### src/rtl/am2907_bus_ctl.sv
`default_nettype none
// ============================================================================
// Module   : am2907_bus_ctl
// Purpose  : Round-robin arbiter and cycle sequencer for one am2907
//            transceiver slice sitting between a local bus and a shared
//            open-collector system bus. Runs one complete write or read
//            cycle per grant and checks read parity.
// Ports    : clk, rst        - clock, asynchronous active-high reset
//            req_i, rd_i     - per-master request level and direction
//            odd_i, pbus_i   - transceiver parity vs. system bus parity
//            perr_clr_i      - clears the sticky parity error flag
//            gnt_o, ack_o    - one-hot grant, one-cycle completion pulse
//            drcp_o, be_n_o, rle_n_o, oe_n_o - transceiver controls
//            busy_o, perr_o, perr_sticky_o   - status
// Revision : 1.0 - initial release
// ============================================================================
module am2907_bus_ctl #(
  parameter int NREQ = 4,
  parameter int TDRV = 2,
  parameter int TSET = 1
) (
  input  logic            clk,
  input  logic            rst,
  input  logic [NREQ-1:0] req_i,
  input  logic [NREQ-1:0] rd_i,
  input  logic            odd_i,
  input  logic            pbus_i,
  input  logic            perr_clr_i,
  output logic [NREQ-1:0] gnt_o,
  output logic [NREQ-1:0] ack_o,
  output logic            drcp_o,
  output logic            be_n_o,
  output logic            rle_n_o,
  output logic            oe_n_o,
  output logic            busy_o,
  output logic            perr_o,
  output logic            perr_sticky_o
);

  localparam int PW   = (NREQ > 1) ? $clog2(NREQ) : 1;
  localparam int TMAX = (TDRV > TSET) ? TDRV : TSET;
  localparam int CW   = $clog2(TMAX) + 1;
  localparam logic [CW-1:0] DRV_LOAD = CW'(TDRV - 1);
  localparam logic [CW-1:0] SET_LOAD = CW'(TSET - 1);

  typedef enum logic [2:0] {
    S_IDLE  = 3'd0,
    S_LOAD  = 3'd1,
    S_DRIVE = 3'd2,
    S_RCV   = 3'd3,
    S_CAPT  = 3'd4,
    S_ACK   = 3'd5
  } state_t;

  state_t          state_q;
  logic [PW-1:0]   ptr_q;
  logic [CW-1:0]   cnt_q;
  logic [NREQ-1:0] gnt_q;
  logic [NREQ-1:0] ack_q;
  logic            drcp_q;
  logic            be_n_q;
  logic            rle_n_q;
  logic            oe_n_q;
  logic            busy_q;
  logic            perr_q;
  logic            perr_sticky_q;

  // Round-robin winner: first requester strictly after the last winner.
  logic [PW-1:0]   ptr_d;
  logic [PW:0]     w_sum;
  logic [PW-1:0]   w_idx;
  logic            w_found;

  always_comb begin
    ptr_d   = ptr_q;
    w_sum   = '0;
    w_idx   = '0;
    w_found = 1'b0;
    for (int k = 1; k <= NREQ; k++) begin
      w_sum = {1'b0, ptr_q} + (PW+1)'(k);
      if (w_sum >= (PW+1)'(NREQ)) begin
        w_sum = w_sum - (PW+1)'(NREQ);
      end
      w_idx = w_sum[PW-1:0];
      if (!w_found && req_i[w_idx]) begin
        w_found = 1'b1;
        ptr_d   = w_idx;
      end
    end
  end

  // Every output is registered and set on the edge that enters the state
  // it belongs to, so outputs line up with the state cycle by cycle.
  always_ff @(posedge clk or posedge rst) begin
    if (rst) begin
      state_q <= S_IDLE;
      ptr_q   <= PW'(NREQ - 1);
      cnt_q   <= '0;
      gnt_q   <= '0;
      ack_q   <= '0;
      drcp_q  <= 1'b0;
      be_n_q  <= 1'b1;
      rle_n_q <= 1'b1;
      oe_n_q  <= 1'b1;
      busy_q  <= 1'b0;
      perr_q  <= 1'b0;
    end else begin
      case (state_q)
        S_IDLE: begin
          if (w_found) begin
            ptr_q  <= ptr_d;
            gnt_q  <= NREQ'(1) << ptr_d;
            busy_q <= 1'b1;
            // Direction is taken only here; later rd changes are ignored.
            if (rd_i[ptr_d]) begin
              state_q <= S_RCV;
              rle_n_q <= 1'b0;
              cnt_q   <= SET_LOAD;
            end else begin
              state_q <= S_LOAD;
              drcp_q  <= 1'b1;
            end
          end
        end
        S_LOAD: begin
          // drcp drops on the same edge be_ goes low: never both active.
          drcp_q  <= 1'b0;
          be_n_q  <= 1'b0;
          cnt_q   <= DRV_LOAD;
          state_q <= S_DRIVE;
        end
        S_DRIVE: begin
          if (cnt_q == '0) begin
            be_n_q  <= 1'b1;
            ack_q   <= gnt_q;
            state_q <= S_ACK;
          end else begin
            cnt_q <= cnt_q - 1'b1;
          end
        end
        S_RCV: begin
          if (cnt_q == '0) begin
            rle_n_q <= 1'b1;
            oe_n_q  <= 1'b0;
            state_q <= S_CAPT;
          end else begin
            cnt_q <= cnt_q - 1'b1;
          end
        end
        S_CAPT: begin
          perr_q  <= odd_i ^ pbus_i;
          ack_q   <= gnt_q;
          state_q <= S_ACK;
        end
        S_ACK: begin
          ack_q   <= '0;
          gnt_q   <= '0;
          oe_n_q  <= 1'b1;
          rle_n_q <= 1'b1;
          be_n_q  <= 1'b1;
          perr_q  <= 1'b0;
          busy_q  <= 1'b0;
          state_q <= S_IDLE;
        end
        default: begin
          state_q <= S_IDLE;
          gnt_q   <= '0;
          ack_q   <= '0;
          drcp_q  <= 1'b0;
          be_n_q  <= 1'b1;
          rle_n_q <= 1'b1;
          oe_n_q  <= 1'b1;
          busy_q  <= 1'b0;
          perr_q  <= 1'b0;
        end
      endcase
    end
  end

  // Sticky flag rises together with perr; a set beats a simultaneous clear.
  always_ff @(posedge clk or posedge rst) begin
    if (rst) begin
      perr_sticky_q <= 1'b0;
    end else if ((state_q == S_CAPT) && (odd_i ^ pbus_i)) begin
      perr_sticky_q <= 1'b1;
    end else if (perr_clr_i) begin
      perr_sticky_q <= 1'b0;
    end
  end

  assign gnt_o         = gnt_q;
  assign ack_o         = ack_q;
  assign drcp_o        = drcp_q;
  assign be_n_o        = be_n_q;
  assign rle_n_o       = rle_n_q;
  assign oe_n_o        = oe_n_q;
  assign busy_o        = busy_q;
  assign perr_o        = perr_q;
  assign perr_sticky_o = perr_sticky_q;

endmodule
`default_nettype wire

### config.mk
export PLATFORM = ihp-sg13g2
export DESIGN_NAME = am2907_bus_ctl
export DESIGN_NICKNAME = d
export VERILOG_FILES = /design/src/rtl/am2907_bus_ctl.sv
export SDC_FILE = /design/constraint.sdc
export NUM_CORES = 1
export LEC_CHECK = 0
export BUFFER_PORTS_ARGS = -buffer_cell sg13g2_buf_4
export CORE_ASPECT_RATIO = 0.9
export CORE_UTILIZATION = 29
export CTS_CLUSTER_DIAMETER = 60
export DETAILED_ROUTE_END_ITERATION = 10
export GPL_TIMING_DRIVEN = 0
export SLEW_MARGIN = 10
export SYNTH_ARGS = -nofsm -noshare
export SYNTH_HDL_FRONTEND = slang
export SYNTH_SLANG_ARGS = --single-unit
### constraint.sdc
create_clock -name clk -period 2 [get_ports clk]
set_input_delay 0.2 -clock clk [delete_from_list [all_inputs] [get_ports clk]]
set_output_delay 0.2 -clock clk [all_outputs]
set_load 0.05 [all_outputs]
### After elaboration in Yosys (flattened, before gate mapping)

Index checks and enable logic that the tools add are counted.
Widths: inputs -> output; s select.

| storage, ports and cells | value |
|---|---|
| output and inout port bits | 15 |
| word-level logic and storage cells | 127 |
| flip-flop bits (word level) | 22 |
| input port bits | 13 |

| operators by class | value |
|---|---|
| reduce and logical (&&, ||, !) cells | 28 |
| multiplexer cells | 50 |
| magnitude comparators | 9 |
| bitwise gates (word level) | 7 |
| $add $sub $neg | 9 |
| equality and inequality tests | 11 |
| shift-type cells | 1 |

Operators with widths:

| cell | number |
|---|---|
| $mux 2 | 12 |
| $mux 1 | 18 |
| $reduce_or 4->1 | 4 |
| $lt 2x3->1 const B | 5 |
| $pmux 3 s5 | 1 |
| $ge 3x3->1 const B | 4 |
| $ne 2x2->1 const B | 6 |
| $pmux 4 s3 | 1 |
| $bmux 1 s2 | 5 |
| $reduce_and 2->1 | 5 |
| $sub 2x1->2 const B | 5 |
| $mux 3 | 3 |
| $reduce_or 3->1 | 3 |
| $mux 4 | 2 |
| $pmux 1 s2 | 4 |
| $pmux 4 s2 | 1 |
| $reduce_and 4->1 | 2 |
| $add 2x2->3 const B | 2 |
| $eq 3x2->1 const B | 2 |
| $eq 3x3->1 const B | 2 |
| $not 1->1 | 6 |
| $pmux 1 s3 | 2 |
| $pmux 2 s3 | 1 |
| $reduce_and 3->1 | 2 |
| other kinds (12) | 17 |

### Logic depth before layout (Yosys ltp)

| depth | value |
|---|---|
| word-level depth | 20 |
| gate-level depth with buffers | 6 |

### Worst setup path after synthesis

No wires, ideal clock.

| timing | value |
|---|---|
| path type | reg-to-reg |
| start point | register ptr_q[0] |
| end point | register rle_n_q, in the netlist rle_n_o |
| cell stages (with the launch flop) | 6 |
| setup slack | 996 ps |
| setup time | 119 ps |
| period minus slack after synthesis | 1004 ps |
| required time | 1881 ps |
| buffers on the path | 0 |
| arrival time | 885 ps |
| path through | dfrbpq_1 -> nand2_1 -> nand3_1 -> a21o_2 -> mux4_1 -> a21o_1 |

| between the ends | value |
|---|---|
| word-level cells in the longest chain between the ends | 19 |
| elaborated cells on any way between the ends | 43 |

RTL lines:

| what | RTL line | RTL |
|---|---|---|
| from (decl) | 56 | `logic [PW-1:0] ptr_q;` |
| from (signal assigned) | 97 | `ptr_q <= PW'(NREQ - 1);` |
| from (signal assigned) | 111 | `ptr_q <= ptr_d;` |
| $add 2x1->3 | 80 | `w_sum = {1'b0, ptr_q} + (PW+1)'(k);` |
| $ge 3x3->1 or $sub 2x1->2 (tied branches) | 81, 82 |  |
| $mux 2 | 81 | `if (w_sum >= (PW+1)'(NREQ)) begin` |
| $bmux 1 s2 | 85 | `if (!w_found && req_i[w_idx]) begin` |
| $mux 1 (implied by the code) | 85 |  |
| $mux 1 | 85 |  |
| $logic_not 1->1 | 85 |  |
| $logic_and 1x1->1 | 85 |  |
| [... 3 more ...] | -- |  |
| $mux 1 | 85 |  |
| $logic_not 1->1 | 85 |  |
| $logic_and 1x1->1 | 85 |  |
| $mux 2 | 85 |  |
| $bmux 1 s2 | 115 | `if (rd_i[ptr_d]) begin` |
| $mux 1 (implied by the code) | 115 |  |
| $ne 2x2->1 (no source line) | -- |  |
| $reduce_and 4->1 (no source line) * | -- |  |
| to (signal assigned) | 103 | `rle_n_q <= 1'b1;` |
| to (signal assigned) | 117 | `rle_n_q <= 1'b0;` |
| to (signal assigned) | 143 | `rle_n_q <= 1'b1;` |
| to (decl) | 62 | `logic rle_n_q;` |

Every way passes the cells marked *; elsewhere a longest branch is shown, timed or not. The select of a mux whose other input is x is not followed.
A chain may end at the register's enable or synchronous reset.

### Final worst setup path

| timing | value |
|---|---|
| start point | register state_q[1] |
| end point | register ack_q[3], in the netlist ack_o[3] |

| between the ends | value |
|---|---|
| word-level cells in the longest chain between the ends | 4 |
| elaborated cells on any way between the ends | 10 |

RTL lines:

| what | RTL line | RTL |
|---|---|---|
| from (decl) | 55 | `state_t state_q;` |
| from (signal assigned) | 96 | `state_q <= S_IDLE;` |
| from (signal assigned) | 116 | `state_q <= S_RCV;` |
| from (signal assigned) | 120 | `state_q <= S_LOAD;` |
| branches (longest 4 deep; another with $pmux 4 s3) | -- |  |
| to (signal assigned) | 135 | `ack_q <= gnt_q;` |
| to (signal assigned) | 152 | `ack_q <= gnt_q;` |
| to (decl) | 59 | `logic [NREQ-1:0] ack_q;` |

Several ways; the timed one is not identified.

==> impl_metrics.json <==
{
  "synthTopCellsByArea": "dfrbpq_1, o21ai_1, nand2_1, a21oi_1, nand3_1",
  "synth_seq_cells": 22,
  "drcViolationCount": 0,
  "final_cells": 209,
  "final_cell_mix": "buf_4, o21ai_1, dfrbpq_1",
  "path_max_fanout": 8,
  "fin_crit_ns": 1.28,
  "final_core_utilization": 0.375,
  "yosysWarnings": 1,
  "critPathKind": "reg2reg",
  "holdBufCountCts": 0,
  "fill_cells": 531,
  "fp.dieW_microns": 132,
  "grt_overflow": 0,
  "track_usage": 0.0453,
  "synthCells": 165,
  "crit_top_cell": "inv_1",
  "synthesis.area_sq_um": 2460,
  "cp.required_ns": 2.07,
  "setup_viol": 0,
  "drt_iter0_markers": 65,
  "yosysTopAreaCell": "dfrbpq_1",
  "p_leak_uw": 0.327,
  "area_growth_syn_to_layout_pct": 22.3,
  "syn_nets": 178,
  "final_common_cell": "buf_4",
  "final_max_slew_viol_count": 0,
  "place_inst": 202,
  "tap_cells": 0,
  "final_area_sq_um": 3010,
  "cp.arrival_ns": 1.35,
  "path_delay_family": "buffers and inverters",
  "start_util": 0.306,
  "worstMarginPinSlew_ns": 0.313,
  "slew_headroom": 0.875,
  "layout-drive-gt1-share": 0.201,
  "yosysTopAreaCellShare": 0.438,
  "placeableCoreArea_sq_um": 8020,
  "io_buffers": 27,
  "powerDensity_nw_per_um2": 727,
  "routed-via-count": 1307,
  "dp_hpwl_microns": 4120,
  "cts_resized": 0,
  "dpl_cell_area_sq_um": 2920,
  "num_rows": 22,
  "max_stage_delay_ns": 0.29,
  "cp_slowest_cell": "nor4_1",
  "avgSynthCellArea_sq_um": 14.9,
  "firstDrtPassIters": 4,
  "hold_viol_final": 0,
  "antenna_found_initial": 0,
  "cts-buffers-inserted": 5,
  "postCtsSetupRepairBufs": 0,
  "grt_pass1_wl_microns": 8160,
  "drv_fanout": 0,
  "hold_path_class": "in2reg",
  "dieArea_sq_um": 16200,
  "path_clk_slew_ns": 0.04,
  "cts-root-buf": "buf_4",
  "max_cap_violations": 0,
  "gp_congestion": 0.479,
  "die_height_microns": 122,
  "clock-sinks": 22,
  "clk_latency_ns": 0.19,
  "htreeDepth": 2,
  "ys_seq_area_frac": 0.438,
  "end_kind": "register",
  "routed_wirelength_microns": 5060,
  "insertedDiodeCount": 0,
  "layout.nets": 222,
  "status": "finished, final reports clean",
  "ys_types": 31,
  "period_share": 0.639,
  "antenna_left": 0,
  "path_buf_inv": 4,
  "pin_count": 28,
  "cts_tree": "done",
  "fmax_ghz": 0.783,
  "clockBufferDepth": 2,
  "grt_max_degree": 9,
  "via_per_inst": 6.25,
  "synth_flop_cell": "dfrbpq_1",
  "finalSetupTns_ns": 0,
  "irDropWorstVdd_v": 0.00405,
  "worstPathCellList": "buf_4 -> buf_1 -> inv_1 -> nor4_1 -> mux2_1 -> inv_1 -> o21ai_1",
  "start_kind": "register",
  "final.setup_skew_ns": 0.00196,
  "rsz0062_at_grt": "no",
  "wl_per_cell_microns": 24.2,
  "grt_pass1_vias": 1401
}
[power by group]
group          switching, uW  internal, uW
registers               74.8           847
clock network           99.9          95.2
logic                    644           425
total                    819          1370
[metal layers]
metal	up-vias	track usage	wire, microns
Metal5	-	0	0
Metal4	0	0	114
Metal3	32	0.0765	2320
Metal2	587	0.110	2620
Metal1	688	-	-
[worst paths after layout]
path	startpoint	endpoint	slack (ns)	depth (start not counted)
max	state_q[1]	ack_o[3]	0.72	7
min	perr_clr_i	perr_sticky_o	0.16	2
max reg2reg	state_q[1]	ack_o[3]	0.72	7
min reg2reg	drcp_o	drcp_o	0.29	2
max in group asynchronous	rst	ack_o[1]	1.37	4
min in group asynchronous	rst	state_q[0]	0.32	3
[per-stage QoR]
step | power, uW | setup WS (ns) | hold WS (ns)
after floorplan | 1670 | 0.996 | 0.270
after global placement | 1970 | 0.792 | 0.278
after detailed placement | 2010 | 0.728 | 0.281
after CTS | 2200 | 0.698 | 0.157
after global routing | 2320 | 0.590 | 0.150
final | 2190 | 0.723 | 0.158
[synth_stat cells (all sizes together), types with 5 or more instances]
library cell and n:
a21oi 11, a221oi 6, a22oi 8, buf 6
dfrbpq 22, inv 15, nand2 19, nand3 10
nor2 7, nor2b 10, nor3 5, o21ai 23
[worst register-to-register path: cells and delay by family (launching register included)]
family,cells,stage delay [ns]
buffers and inverters,4,0.41
AOI/OAI and AO/OA,1,0.05
muxes,1,0.22
and+or+nand+nor,1,0.29
DFF,1,0.18
[area by class of cell]
type	instances	area (sq um)	area share
clock inverter	2	10.9	0.00362
sequential	22	1080	0.358
multi-input combinational	122	1220	0.404
buffer	6	83.5	0.0278
timing repair buffer	37	464	0.154
inverter	15	81.6	0.0272
clock buffer	5	72.6	0.0241
[cell families after synthesis]
| group | count (synthesis) | synth area share |
|---|---|---|
| and+or+nand+nor | 65 | 0.235 |
| AOI/OAI and AO/OA | 52 | 0.218 |
| xor gates and xnor gates | 2 | 0.0118 |
| DFF | 22 | 0.438 |
| buffers and inverters | 21 | 0.0672 |
| muxes | 3 | 0.0303 |
[sequential cells by signal (all words and copies together), names as in the netlist]
signal,count
ack_o,4
gnt_o,4
drcp_o,1
cnt_q,2
perr_o,1
oe_n_o,1
busy_o,1
ptr_q,2
state_q,3
be_n_o,1
perr_sticky_o,1
rle_n_o,1
Power figures use the tool's default switching activity.
